[src/rtl/dmem_arbiter.sv]
// Two-requester arbiter for a single-port synchronous data memory (A = MEM stage, B = loader/DMA).
// Fixed priority to A with a B starvation limit; define DMEM_ARB_RR_EN for round-robin arbitration.
module dmem_arbiter #(
    parameter int ADDR_W     = 12,
    parameter int DATA_W     = 32,
    parameter int B_MAX_WAIT = 4
) (
    input  logic              clock,
    input  logic              reset,
    input  logic              a_req,
    input  logic              a_we,
    input  logic [ADDR_W-1:0] a_addr,
    input  logic [DATA_W-1:0] a_wdata,
    output logic              a_gnt,
    output logic              a_stall,
    output logic              a_rvalid,
    output logic [DATA_W-1:0] a_rdata,
    input  logic              b_req,
    input  logic              b_we,
    input  logic [ADDR_W-1:0] b_addr,
    input  logic [DATA_W-1:0] b_wdata,
    output logic              b_gnt,
    output logic              b_rvalid,
    output logic [DATA_W-1:0] b_rdata,
    output logic [ADDR_W-1:0] address_dmem,
    output logic [DATA_W-1:0] data,
    output logic              wren,
    input  logic [DATA_W-1:0] q_dmem
);

    localparam logic TAG_A = 1'b0;
    localparam logic TAG_B = 1'b1;

    logic              a_win_s;
    logic              b_win_s;
    logic              tag_vld_q, tag_vld_d;
    logic              tag_id_q, tag_id_d;
    logic              a_rvalid_q, a_rvalid_d;
    logic              b_rvalid_q, b_rvalid_d;
    logic [DATA_W-1:0] a_rdata_q, a_rdata_d;
    logic [DATA_W-1:0] b_rdata_q, b_rdata_d;

`ifdef DMEM_ARB_RR_EN
    // rr_last_q holds the id of the most recent winner
    logic rr_last_q, rr_last_d;

    // Round-robin grant: on contention the requester that did not win last goes
    always_comb begin
        a_win_s = 1'b0;
        b_win_s = 1'b0;
        if (a_req && b_req) begin
            if (rr_last_q == TAG_A) begin
                b_win_s = 1'b1;
            end else begin
                a_win_s = 1'b1;
            end
        end else begin
            a_win_s = a_req;
            b_win_s = b_req;
        end
    end

    // Pointer moves only when somebody is granted
    always_comb begin
        rr_last_d = rr_last_q;
        if (a_win_s) begin
            rr_last_d = TAG_A;
        end else if (b_win_s) begin
            rr_last_d = TAG_B;
        end else begin
            rr_last_d = rr_last_q;
        end
    end

    // Round-robin pointer register
    always_ff @(posedge clock or negedge reset) begin
        if (!reset) begin
            rr_last_q <= TAG_A;
        end else begin
            rr_last_q <= rr_last_d;
        end
    end
`else
    localparam logic [3:0] B_MAX_WAIT_V = B_MAX_WAIT[3:0];

    logic [3:0] b_wait_q, b_wait_d;

    // Fixed-priority grant: A wins unless B has waited B_MAX_WAIT cycles in a row
    always_comb begin
        a_win_s = 1'b0;
        b_win_s = 1'b0;
        if (a_req && b_req) begin
            if (b_wait_q == B_MAX_WAIT_V) begin
                b_win_s = 1'b1;
            end else begin
                a_win_s = 1'b1;
            end
        end else begin
            a_win_s = a_req;
            b_win_s = b_req;
        end
    end

    // Saturating count of consecutive cycles B asked and lost
    always_comb begin
        b_wait_d = 4'd0;
        if (b_req && !b_win_s) begin
            if (b_wait_q == 4'hF) begin
                b_wait_d = b_wait_q;
            end else begin
                b_wait_d = b_wait_q + 4'd1;
            end
        end else begin
            b_wait_d = 4'd0;
        end
    end

    // Starvation counter register
    always_ff @(posedge clock or negedge reset) begin
        if (!reset) begin
            b_wait_q <= 4'd0;
        end else begin
            b_wait_q <= b_wait_d;
        end
    end
`endif

    // Memory bus mux; idle cycles park on A's address with writes disabled
    always_comb begin
        address_dmem = a_addr;
        data         = a_wdata;
        wren         = 1'b0;
        if (b_win_s) begin
            address_dmem = b_addr;
            data         = b_wdata;
            wren         = b_we;
        end else if (a_win_s) begin
            address_dmem = a_addr;
            data         = a_wdata;
            wren         = a_we;
        end else begin
            wren         = 1'b0;
        end
    end

    // Read-tag pipeline and response capture: tag at T, data at T+1, pulse in T+2
    always_comb begin
        tag_vld_d  = (a_win_s && !a_we) || (b_win_s && !b_we);
        tag_id_d   = b_win_s ? TAG_B : TAG_A;
        a_rvalid_d = tag_vld_q && (tag_id_q == TAG_A);
        b_rvalid_d = tag_vld_q && (tag_id_q == TAG_B);
        a_rdata_d  = a_rdata_q;
        b_rdata_d  = b_rdata_q;
        if (a_rvalid_d) begin
            a_rdata_d = q_dmem;
        end else begin
            a_rdata_d = a_rdata_q;
        end
        if (b_rvalid_d) begin
            b_rdata_d = q_dmem;
        end else begin
            b_rdata_d = b_rdata_q;
        end
    end

    // Response pipeline registers
    always_ff @(posedge clock or negedge reset) begin
        if (!reset) begin
            tag_vld_q  <= 1'b0;
            tag_id_q   <= TAG_A;
            a_rvalid_q <= 1'b0;
            b_rvalid_q <= 1'b0;
            a_rdata_q  <= '0;
            b_rdata_q  <= '0;
        end else begin
            tag_vld_q  <= tag_vld_d;
            tag_id_q   <= tag_id_d;
            a_rvalid_q <= a_rvalid_d;
            b_rvalid_q <= b_rvalid_d;
            a_rdata_q  <= a_rdata_d;
            b_rdata_q  <= b_rdata_d;
        end
    end

    assign a_gnt    = a_win_s;
    assign b_gnt    = b_win_s;
    assign a_stall  = a_req && !a_win_s;
    assign a_rvalid = a_rvalid_q;
    assign a_rdata  = a_rdata_q;
    assign b_rvalid = b_rvalid_q;
    assign b_rdata  = b_rdata_q;

endmodule

[config.mk]
export PLATFORM = asap7
export DESIGN_NAME = dmem_arbiter
export DESIGN_NICKNAME = d
export VERILOG_FILES = /design/src/rtl/dmem_arbiter.sv
export SDC_FILE = /design/constraint.sdc
export NUM_CORES = 1
export LEC_CHECK = 0
export BUFFER_PORTS_ARGS = -buffer_cell BUFx2_ASAP7_75t_R
export CAP_MARGIN = 20
export CORE_ASPECT_RATIO = 0.75
export CORE_MARGIN = 0.5
export CORE_UTILIZATION = 45
export CORNER = TC
export CTS_CLUSTER_SIZE = 14
export DETAILED_ROUTE_END_ITERATION = 8
export MAX_ROUTING_LAYER = M5
export PLACE_DENSITY = 0.8
export SLEW_MARGIN = 20
export SYNTH_ARGS = -nofsm -noshare
export SYNTH_HDL_FRONTEND = slang
export SYNTH_SLANG_ARGS = --single-unit
[constraint.sdc]
# times in ps, capacitances in fF
create_clock -name clock -period 820 [get_ports clock]
set_input_delay 164 -clock clock [delete_from_list [all_inputs] [get_ports clock]]
set_output_delay 164 -clock clock [all_outputs]
set_load 1 [all_outputs]
### Word-level counts from Yosys, hierarchy flattened

Cells that the tools add are included.

* register bits after elaboration: 72
* latch bits: 0
* RAM bits: 0
* bits in read-only memories: 0
* input port bits: 126
* output and inout bits: 114
* word-level logic and storage cells: 35
* memories kept: 0

* $add $sub $neg: 1
* multiply operators: 0
* div/mod/pow operators: 0
* order comparisons: 0
* equality and inequality tests: 3
* shifts and indexed selects: 0
* mux-type cells: 11
* bitwise operators: 1
* reduce and logical (&&, ||, !) cells: 12

Operators by type and width (number)
* 2-to-1 mux 32 bit: 1
* 2-to-1 mux 12 bit: 1
* 2-to-1 mux 4 bit: 2
* logical AND 1 bit: 7
* 2-to-1 mux 1 bit: 7
* adder 4 x 1 -> 4 bit, second input constant: 1
* == test 4 x 3 -> 1 bit, second input constant: 1
* == test 4 bit, second input constant: 1
* zero test 1 bit: 4
* inequality test 2 bit, second input constant: 1
* logical OR 1 bit: 1
* inverter 1 bit: 1

### Logic depth before layout (Yosys ltp)

Gate-level depths: netlist of the first run.

* depth in word-level cells: 6
* depth in mapped cells: 7
* gate-level depth less buffers: 4

### Least setup slack after synthesis of the first run

No wires, ideal clock.

* path type: input -> output
* start point: in a_req
* end point: out data[10]
* arrival time: 296.1 ps
* data required time: 656.0 ps
* slack: 359.9 ps
* stages: 6
* buffers on the path: 2
* cells stage by stage: INVx1 > AO31x2 > BUFx6f > BUFx4f > AND3x1 > AO21x2

* longest elaborated chain between the ends: 3

Ends and longest elaborated chain
* start, declared: line 10 `input logic a_req,`
* logical AND 1 bit: line 92 `if (a_req && b_req) begin`
* 2-to-1 mux 1 bit: line 92
* 2-to-1 mux 32 bit: line 133 `if (b_win_s) begin`
* end, declared: line 26 `output logic [DATA_W-1:0] data,`

No other way between the ends.

### Final worst setup path of the first run

* start point: in b_req
* end point: out address_dmem[2]

* longest elaborated chain between the ends: 3

Ends and longest elaborated chain
* start, declared: line 18 `input logic b_req,`
* logical AND 1 bit: line 92
* 2-to-1 mux 1 bit *: line 92
* 2-to-1 mux 12 bit *: line 133
* end, declared: line 25 `output logic [ADDR_W-1:0] address_dmem,`

Mark *: on every way between the ends. The rest lies on a longest branch, timed or not.

==> parameters.txt, run 1 <==
Parameter                              Value

Worst setup path
  Most frequent cell on the critical path ... BUFx2_ASAP7_75t_R
  Maximum fanout encountered on the critical timing path ... 53
  Critical Path, Cell by Cell ... BUFx2 -> NAND2x2 -> AO21x2 -> BUFx2
  Arrival time at the worst endpoint ... 437 ps
  Worst EP required ... roughly 660 ps
  Critical path capture point type ... output pin
  Crit path max-delay cell type ... NAND2x2_ASAP7_75t_R
  Largest incremental delay on the critical path ... 120 ps
  Critical Path Source Type ... primary input
  Critical path class ... in2out
  Buffers & Inverters on Critical Path ... 2
  Largest delay contributor family on the critical path ... simple AND/OR/NAND/NOR gates

Layout
  Number of nets in the layout ... 845
  Layout overhead on the synthesized area ... 40.99%
  Commonest cells after routing, fill and taps aside ... BUFx2_ASAP7_75t_R (241), AO21x1_ASAP7_75t_R (82), AND3x1_ASAP7_75t_R (76)
  Diode count ... 0
  Total non-filler cell area in the finished layout ... 78.03 um2
  Fill cell instance count of the final layout ... ~670
  Most common cell after layout, fill and taps aside ... BUFx2_ASAP7_75t_R
  Fraction of final layout cells with drive strength greater than 1 ... 0.4185

CTS
  Maximum buffer depth of the clock tree ... 2
  Post-CTS setup repair buffer count ... 0
  Clock-pin slew on the worst setup and hold paths ... between 20 and 25 ps
  Inserted Clock Buffers ... 9
  Hold-fix buffer count after cts ... 0
  Clk sink count ... just over 70
  Clock latency on the worst-skew pair ... 62 ps
  Clock root cell ... BUFx4_ASAP7_75t_R
  TritonCTS clock tree ... built
  H-tree depth reported by CTS ... 3
  Post-cts resize count ... 0

Global route
  Wire length of the first global-routing pass ... 2228 um
  Pin count of the biggest net entering global routing ... 73
  Global-route congestion overflow total ... 0
  Total GRT Usage ... 0.1542
  Number of global-route vias before repair ... 4777

Yosys
  Synthesized-area fraction occupied by adder cells ... 0
  Post-synth top area cell ... DFFASRHQNx1_ASAP7_75t_R
  Synth cell types ... 26
  Largest family of logic cells by synthesized area ... compound AO/OA/AOI/OAI gates
  Ys Warns ... 1
  Synthesized-area fraction occupied by and/or/nand/nor cells ... 0.1910
  Sequential area share after synthesis ... 0.4932
  Share of the synthesized netlist area taken by xor and xnor gates ... 0.002898
  Cells after synthesis ... 421
  Area contributors post-synth ... DFFASRHQNx1_ASAP7_75t_R (49%), AO21x1_ASAP7_75t_R (13%), AND3x1_ASAP7_75t_R (12%)
  Average cell area after synthesis ... 0.1315 um2
  Share of the synthesized area in the top cell type ... 0.4932
  Compound-gate portion of the synthesized area ... 0.2039
  Cell area after synthesis ... between 50 and 60 um2
  Number of synthesized register bits ... ~70

Timing
  Time the worst path needs with I/O delays and setup ... 601.4 ps
  Final worst clock skew ... 4.017 ps
  Setup repair after global routing missed its margin ... no
  Final slew viol count ... 0
  Final-layout setup total negative slack ... 0 ps
  Top achievable clock speed ... 1.663 GHz
  Worst slew margin relative to its limit ... 0.2271
  Endpoints failing setup ... 0
  Hold Vio Cnt, Final ... 0
  Final Cycle Share ... 0.7334
  Transition at the pin with the smallest max-transition slack ... about 250 ps

Power and ir drop
  Cell Pwr Density ... 3620 mW/mm2
  Sequential group share of total power ... 0.408
  Sw Pwr ... 0.09331 mW
  Cell internal power dissipation ... 0.1891 mW
  Clock power frac ... 0.239
  Maximum vdd ir drop ... ~0.0010 V
  Combinational fraction of design power ... 0.353
  Leakage power of the design ... 53.12 nW
  Switching share of power ... 0.3304

Placement
  Post-Place Cell Area ... 75.85 um2
  Number of input and output port buffers inserted ... 239
  Detailed placement HPWL ... around 1100 um
  RePlAce Congestion ... 0.7235

Die
  Height of the chip ... 10.60 um
  Floorplan row count ... 35
  Core outline area ... 120.4 um2
  IO Count ... 240
  Overall die width ... 13.81 um
  Initial standard-cell utilization of the core ... 0.4596
  Total die area ... 146.4 um2

Drt
  WL M3 ... 595 um
  Average detailed-routed wire length per instance ... 1.831 um
  Routed M4 length ... roughly 210 um
  DR vias ... 5174
  Post-detailed-routing wire length ... 1454 um
  DRC errors left ... 0
  WL M2 ... 511 um
  Number of DRC markers in iteration 0 ... 153
  Final ANT Viol Nets ... 0
  Detailed-router iteration count before antenna repair ... 3
  Vias per cell ... 6.516

Run
  Max_cap viols ... 0

Status
  Result of the run ... complete, no violations

Min path
  Hold WC Path Type ... reg2reg
-- power by group through the flow --
stage / clock network (mW) / logic (mW) / registers [mW]
after floorplan: 0 / 0.0569 / 0.116
after global placement: 0 / 0.0969 / 0.117
after detailed placement: 0 / 0.0985 / 0.118
after CTS: 0.0679 / 0.0989 / 0.115
after global routing: 0.0708 / 0.105 / 0.116
final: 0.0674 / 0.0998 / 0.115
-- tightest hold or removal path, stage by stage, from the launching register on --
cell                     delay [ps]
DFFASRHQNx1_ASAP7_75t_R          55
INVx1_ASAP7_75t_R                10
AO21x1_ASAP7_75t_R               21
-- synthesized netlist by cell type (all sizes together) --
| library cell | count |
|---|---|
| AO21 | 110 |
| AND3 | 76 |
| INV | 75 |
| DFFASRHQN | 72 |
| BUF | 33 |
| NOR2 | 33 |
| NAND2 | 4 |
| OA21 | 3 |
| AND2 | 2 |
| AO32 | 2 |
| OAI21 | 2 |
| AND4 | 1 |
| AND5 | 1 |
| AO22 | 1 |
| AO31 | 1 |
| OA211 | 1 |
| OR2 | 1 |
| OR3 | 1 |
| TIEHI | 1 |
| XOR2 | 1 |
-- routing by layer --
metal / global-route usage / share of wire / up-vias
M5: 0.05236 / 0.091 / 0
M2: 0.2886 / 0.35 / 2628
M1: - / - / 1890
M6: - / 0 / 0
M3: 0.1966 / 0.41 / 482
M7: - / 0 / -
M4: 0.05538 / 0.15 / 174
-- state kept, by name (all words and copies together) (netlist names) --
| register | flops |
|---|---|
| a_rdata | 32 |
| b_rdata | 32 |
| b_wait_q | 4 |
| a_rvalid | 1 |
| b_rvalid | 1 |
| tag_id_q | 1 |
| tag_vld_q | 1 |
-- cells by family after synthesis --
kind of cell,after synthesis
other,1
XOR/XNOR,1
AND/OR/NAND/NOR,119
AO/OA/AOI/OAI,120
buffers and inverters,108
flip-flops,72
-- stage by stage --
stage / hold slack (ps) / util / worst slack [ps] / power (mW) / std cells
2_1_floorplan: 71.70 / - / 359.9 / 0.1731 / 492
3_3_place_gp: 69.68 / 0.6274 / 233.2 / 0.2142 / 772
3_5_place_dp: 69.78 / 0.6298 / 226.2 / 0.2160 / 774
4_1_cts: 69.40 / 0.6431 / 226.5 / 0.2820 / 790
5_1_grt: 70.39 / 0.6479 / 205.4 / 0.2917 / 794
6_report: 69.11 / 0.6479 / 218.6 / 0.2824 / 794
-- cell type report --
type	count	area [um2]	share of cell area
Inverter	75	3.281	0.04204
Multi-Input combinational cell	240	22.02	0.2821
Timing Repair Buffer	249	18.65	0.2390
Tie cell	72	3.149	0.04036
Sequential cell	72	27.29	0.3498
Clock buffer	12	1.268	0.01626
Tap cell	70	2.041	0.02616
Clock inverter	4	0.3353	0.004297
-- worst paths after layout --
| path | slack (ps) | start | end | cells after the start |
|---|---|---|---|---|
| max | 219 | b_req | address_dmem[2] | 4 |
| min | 69 | a_rdata[10]$_DFFE_PN0P_ | a_rdata[10]$_DFFE_PN0P_ | 2 |
| max reg2reg | 526 | tag_id_q$_DFF_PN0_ | b_rdata[15]$_DFFE_PN0P_ | 5 |
| min reg2reg | 69 | a_rdata[10]$_DFFE_PN0P_ | a_rdata[10]$_DFFE_PN0P_ | 2 |
| max in group asynchronous | 610 | reset | a_rdata[3]$_DFFE_PN0P_ | 2 |
| min in group asynchronous | 142 | reset | a_rdata[19]$_DFFE_PN0P_ | 2 |
No activity file was read; power rests on OpenSTA's default activity.
==> run 2, diff against run 1 <==
ABC_AREA = 1   (was unset)
CORE_UTILIZATION = 44   (was 45)
PLACE_DENSITY = 0.79   (was 0.8)
clock period = 550 ps   (was 820 ps; I/O delays follow)
==> parameters.txt, run 2 <==
Parameter                              Value

Die
  Overall die width ... between 10 and 15 um
  Core outline area ... 141.8 um2
  Total die area ... 169.5 um2
  Initial standard-cell utilization of the core ... 0.4474
  Height of the chip ... 11.40 um
  Floorplan row count ... 38
  IO Count ... 240

Layout
  Diode count ... 0
  Fraction of final layout cells with drive strength greater than 1 ... 0.3523
  Layout overhead on the synthesized area ... 36.67%
  Fill cell instance count of the final layout ... 727
  Commonest cells after routing, fill and taps aside ... BUFx2_ASAP7_75t_R (240), INVx1_ASAP7_75t_R (74), DFFASRHQNx1_ASAP7_75t_R (72), TIEHIx1_ASAP7_75t_R (72), NOR2x1_ASAP7_75t_R (70)
  Most common cell after layout, fill and taps aside ... BUFx2_ASAP7_75t_R
  Number of nets in the layout ... ~900
  Layout Cells excl Fill ... 851

Power and ir drop
  Leakage power of the design ... 54.94 nW
  Maximum vdd ir drop ... 0.001967 V
  Total design power ... 0.4690 mW
  Cell Pwr Density ... 5408 mW/mm2

Timing
  Final Cycle Share ... 0.7871
  Min setup slack post-route ... 117.1 ps
  Endpoints failing setup ... 0
  Setup repair after global routing missed its margin ... no
  Final-layout setup total negative slack ... 0 ps
  Worst slew margin relative to its limit ... 0.3886
  Final worst clock skew ... 3.429 ps
  Time the worst path needs with I/O delays and setup ... approximately 430 ps
  Transition at the pin with the smallest max-transition slack ... 195.6 ps
  Top achievable clock speed ... ~2.3 GHz
  Final slew viol count ... 0
  Hold Vio Cnt, Final ... 0

Drt
  Vias per cell ... roughly 6.0
  WL M2 ... 470 um
  Post-detailed-routing wire length ... 1396 um
  Average detailed-routed wire length per instance ... 1.640 um
  Final ANT Viol Nets ... 0
  Routed M4 length ... 191 um
  Detailed-router iteration count before antenna repair ... 4
  Number of DRC markers in iteration 0 ... 92
  WL M3 ... between 600 and 700 um
  DR vias ... 5078
  DRC errors left ... 0

CTS
  Inserted Clock Buffers ... 9
  Post-CTS setup repair buffer count ... 0
  Post-cts resize count ... 0
  H-tree depth reported by CTS ... 3
  Hold-fix buffer count after cts ... 0
  Clock latency on the worst-skew pair ... approximately 60 ps
  Maximum buffer depth of the clock tree ... 2
  Clock-pin slew on the worst setup and hold paths ... 23 ps
  Clock root cell ... BUFx4_ASAP7_75t_R
  TritonCTS clock tree ... built
  Clk sink count ... 72

Global route
  Number of global-route vias before repair ... 5334
  Pin count of the biggest net entering global routing ... between 40 and 50
  Global-route congestion overflow total ... 0
  Wire length of the first global-routing pass ... 2343 um
  Total GRT Usage ... 0.1334

Yosys
  Average cell area after synthesis ... roughly 0.14 um2
  Number of synthesized register bits ... 72
  Synth cell types ... 19
  Most common cell in the netlist ... INVx1_ASAP7_75t_R
  Top flip-flop cell by instance count after synthesis ... DFFASRHQNx1_ASAP7_75t_R
  Cell area after synthesis ... 63.45 um2
  Asr flop ratio synth ... 1.000
  Area contributors post-synth ... DFFASRHQNx1_ASAP7_75t_R (43%), NAND3x1_ASAP7_75t_R (12%), NOR2x1_ASAP7_75t_R (9.7%)
  Share of the synthesized area in the top cell type ... 0.4301
  Cell types with the highest counts after synthesis ... INVx1_ASAP7_75t_R (75), DFFASRHQNx1_ASAP7_75t_R (72), NOR2x1_ASAP7_75t_R (70), AO21x1_ASAP7_75t_R (65), NAND2x1_ASAP7_75t_R (50)
  Sequential area share after synthesis ... 0.4301
  Ys Warns ... 1
  Post-synth top area cell ... DFFASRHQNx1_ASAP7_75t_R
  Cells after synthesis ... 470

Worst setup path
  Maximum fanout encountered on the critical timing path ... 28
  Critical path class ... in2out
  Worst EP required ... 440 ps
  Critical path capture point type ... output pin
  Arrival time at the worst endpoint ... 323 ps
  Critical Path Source Type ... primary input

Placement
  Number of input and output port buffers inserted ... 239
  RePlAce Congestion ... 0.6386
  Pre-CTS worst setup slack ... around 120 ps
  Cell total after placement ... 835
  Detailed placement HPWL ... roughly 1100 um

Run
  Max_cap viols ... 0

Status
  Result of the run ... complete, no violations

Min path
  Hold WC Path Type ... in2reg
run 2: cell families (layout without fill, tap and decap cells):
logic type	after synthesis	after routing	synth area share
AOI/OAI and AO/OA	117	117	0.1859
buffers and inverters	109	343	0.09467
DFF	72	72	0.4301
other	1	72	0.0006893
and+or+nand+nor	171	171	0.2886
run 2: metrics by stage:
| step | cell area, um2 | utilization | hold WS (ps) |
|---|---|---|---|
| 6_report | 86.72 | 0.6114 | 67.19 |
| 5_1_grt | 86.72 | 0.6114 | 63.43 |
| 4_1_cts | 86.72 | 0.6114 | 65.95 |
| 3_5_place_dp | 84.74 | 0.5975 | 75.86 |
| 3_3_place_gp | 84.74 | 0.5975 | 74.30 |
| 2_1_floorplan | 66.56 | - | 71.86 |
run 2: report_power, final:
group	internal (mW)	leakage (nW)	total (mW)	switching (mW)
Combinational	0.0867	40.3	0.170	0.0830
Sequential	0.162	12.1	0.184	0.0214
Clock	0.0620	2.56	0.116	0.0537
Total	0.311	54.9	0.469	0.158
run 2: final cells by class:
class / instances / area, um2 / area share
Tap cell: 76 / 2.216 / 0.02555
Clock inverter: 2 / 0.2041 / 0.002354
Timing Repair Buffer: 252 / 18.68 / 0.2154
Sequential cell: 72 / 27.29 / 0.3147
Multi-Input combinational cell: 288 / 30.11 / 0.3472
Tie cell: 72 / 3.149 / 0.03631
Inverter: 75 / 3.295 / 0.03800
Clock buffer: 14 / 1.779 / 0.02051
run 2: final timing paths:
path,from,slack [ps],cells after the start,to
min in group asynchronous,reset,83,1,a_rvalid$_DFF_PN0_
max in group asynchronous,reset,341,2,a_rdata[11]$_DFFE_PN0P_
min,q_dmem[17],67,2,b_rdata[17]$_DFFE_PN0P_
max,b_req,117,8,data[18]
min reg2reg,b_wait_q[0]$_DFFE_PN0P_,75,2,b_wait_q[0]$_DFFE_PN0P_
max reg2reg,b_wait_q[2]$_DFFE_PN0P_,316,6,tag_vld_q$_DFF_PN0_
run 2: critical path: stages:
cell                 delay (ps)
BUFx2_ASAP7_75t_R            21
NAND2x1_ASAP7_75t_R          23
INVx1_ASAP7_75t_R            18
OAI21x1_ASAP7_75t_R          12
BUFx3_ASAP7_75t_R            66
NAND3x1_ASAP7_75t_R          22
NAND2x1_ASAP7_75t_R          16
BUFx2_ASAP7_75t_R            21
run 2: per-layer routing:
layer / part of all wire / vias up / track usage
M1: - / 1997 / -
M2: 0.34 / 2554 / 0.2193
M3: 0.45 / 398 / 0.1883
M4: 0.14 / 129 / 0.05152
M5: 0.080 / 0 / 0.05089
M6: 0 / 0 / -
M7: 0 / - / -
==> run 3, diff against run 2 <==
clock period = 383 ps   (was 550 ps; I/O delays follow)
==> parameters.txt, run 3 (synthesis results as in run 2) <==
Parameter                              Value

Drt
  Post-detailed-routing wire length ... 1467 um
  Vias per cell ... 6.086
  WL M3 ... 665 um
  DRC errors left ... 0
  WL M2 ... 510 um
  Routed M4 length ... 202 um
  DR vias ... between 5000 and 6000
  Number of DRC markers in iteration 0 ... 151
  Final ANT Viol Nets ... 0
  Average detailed-routed wire length per instance ... 1.708 um
  Detailed-router iteration count before antenna repair ... 3

Die
  IO Count ... 240
  Overall die width ... 14.87 um
  Initial standard-cell utilization of the core ... 0.4474
  Total die area ... between 150 and 200 um2
  Core outline area ... 141.8 um2
  Floorplan row count ... 38
  Height of the chip ... 11.40 um

Worst setup path
  Origin of the critical flop-to-flop path ... b_wait_q[3]$_DFFE_PN0P_
  Worst EP required ... 306 ps
  Critical path capture point type ... output pin
  Launching instance or port of the critical path ... b_wait_q[0]$_DFFE_PN0P_
  Critical path class ... reg2out
  Number of cell instances on the worst register-to-register path ... 7
  Arrival time at the worst endpoint ... between 200 and 300 ps
  Maximum fanout encountered on the critical timing path ... 11
  Critical Path Source Type ... flip-flop
  Endpoint of the worst register-to-register path ... tag_vld_q$_DFF_PN0_
  Register-to-register path setup slack ... approximately 160 ps
  Capture point of the worst path ... wren

Global route
  Global-route congestion overflow total ... 0
  Wire length of the first global-routing pass ... 2346 um
  Number of global-route vias before repair ... 5275
  Pin count of the biggest net entering global routing ... 73
  Total GRT Usage ... 0.1341

CTS
  Hold-fix buffer count after cts ... 0
  Clock latency on the worst-skew pair ... 63 ps
  Maximum buffer depth of the clock tree ... 2
  Clk sink count ... 72
  Inserted Clock Buffers ... 9
  H-tree depth reported by CTS ... 3
  Clock root cell ... BUFx4_ASAP7_75t_R
  Clock-pin slew on the worst setup and hold paths ... between 20 and 25 ps
  TritonCTS clock tree ... built

Layout
  Footprint of the multi-input gates ... 30.69 um2
  Number of nets in the layout ... approximately 900
  Register Area ... ~27 um2
  Fin util ... 0.6249
  Fill cell instance count of the final layout ... 720
  Total non-filler cell area in the finished layout ... 88.63 um2
  Most common cell after layout, fill and taps aside ... BUFx2_ASAP7_75t_R
  Layout Cells excl Fill ... 859
  Fraction of final layout cells with drive strength greater than 1 ... 0.3678
  Diode count ... 0
  Layout overhead on the synthesized area ... 39.68%
  Commonest cells after routing, fill and taps aside ... BUFx2_ASAP7_75t_R (240), INVx1_ASAP7_75t_R (72), DFFASRHQNx1_ASAP7_75t_R (72), TIEHIx1_ASAP7_75t_R (72), NOR2x1_ASAP7_75t_R (69)

Timing
  Final-layout setup total negative slack ... 0 ps
  Time the worst path needs with I/O delays and setup ... 371.0 ps
  Final Cycle Share ... 0.9688
  Worst slew margin relative to its limit ... 0.4758
  Hold Vio Cnt, Final ... 0
  Setup repair after global routing missed its margin ... yes
  Endpoints failing setup ... 0
  Top achievable clock speed ... 2.695 GHz
  Transition at the pin with the smallest max-transition slack ... 167.8 ps
  Final slew viol count ... 0
  Final worst clock skew ... 4.029 ps

Status
  Result of the run ... complete, no violations

Power and ir drop
  Maximum vdd ir drop ... 0.002692 V
  Total design power ... 0.6696 mW
  Clock power frac ... 0.233
  Sw Pwr ... about 0.24 mW
  Combinational fraction of design power ... 0.373
  Leakage power of the design ... between 50 and 60 nW
  Cell internal power dissipation ... 0.4335 mW
  Sequential group share of total power ... 0.394
  Switching share of power ... 0.3525
  Cell Pwr Density ... around 7600 mW/mm2

Min path
  Hold WC Path Type ... in2async

Placement
  Number of input and output port buffers inserted ... 239
  Cell total after placement ... 836
  Detailed placement HPWL ... about 1100 um
  RePlAce Congestion ... ~0.67
  Post-Place Cell Area ... 84.94 um2

Run
  Max_cap viols ... 0
run 3: worst max-delay path, cell delays in order, from the launching register on:
cell and delay, ps:
DFFASRHQNx1_ASAP7_75t_R 67, NAND2x1_ASAP7_75t_R 25, INVx1_ASAP7_75t_R 19, AOI21x1_ASAP7_75t_R 16
BUFx6f_ASAP7_75t_R 23, BUFx4f_ASAP7_75t_R 29, OAI21x1_ASAP7_75t_R 14, NAND2x1_ASAP7_75t_R 16
BUFx2_ASAP7_75t_R 20
run 3: how the worst min path moves through the flow:
stage	from	to	slack (ps)	depth (start not counted)
5_1_grt	reset	b_rdata[30]$_DFFE_PN0P_	27	2
3_3_place_gp	b_wait_q[0]$_DFFE_PN0P_	b_wait_q[0]$_DFFE_PN0P_	75	2
6_report	reset	b_rdata[30]$_DFFE_PN0P_	27	2
2_1_floorplan	reset	a_rdata[0]$_DFFE_PN0P_	55	0
3_5_place_dp	b_wait_q[0]$_DFFE_PN0P_	b_wait_q[0]$_DFFE_PN0P_	76	2
4_1_cts	q_dmem[20]	a_rdata[20]$_DFFE_PN0P_	31	2
run 3: power by group through the flow:
| stage | sequential [mW] | clock [mW] | combinational, mW |
|---|---|---|---|
| 4_1_cts | 0.264 | 0.159 | 0.246 |
| 5_1_grt | 0.266 | 0.165 | 0.262 |
| 3_5_place_dp | 0.269 | 0 | 0.244 |
| 2_1_floorplan | 0.265 | 0 | 0.144 |
| 3_3_place_gp | 0.268 | 0 | 0.242 |
| 6_report | 0.264 | 0.156 | 0.250 |
run 3: final cells by class:
cell class,instances,share of cell area
multi-input cells,288,0.3463
flip-flops and latches,72,0.3079
repair buffers,260,0.2250
inverters,75,0.03751
tie cells,72,0.03553
well taps,76,0.02500
clock buffers,12,0.01579
clock inverters,4,0.006909
run 3: stage by stage:
stage                     hold slack [ps]  setup WS (ps)
after floorplan                     55.44          91.96
after global placement              74.87          37.21
after detailed placement            76.48          35.58
after CTS                           30.63        -0.2388
after global routing                26.65         -2.458
final                               27.43          11.96
run 3: routing by layer:
metal	vias up	part of all wire	global-route usage
M7	-	0	-
M6	0	0	-
M5	0	0.061	0.04197
M4	130	0.14	0.05702
M3	404	0.45	0.1876
M2	2685	0.35	0.2257
M1	2009	-	-
run 3: repair_timing:
| action | 4_1_cts | 5_1_grt |
|---|---|---|
| gates resized for setup | 2 | 18 |
| gates cloned | 0 | 4 |
| setup endpoints to repair | 19 | 47 |
| setup buffers | 0 | 3 |
| pin swaps | 0 | 3 |
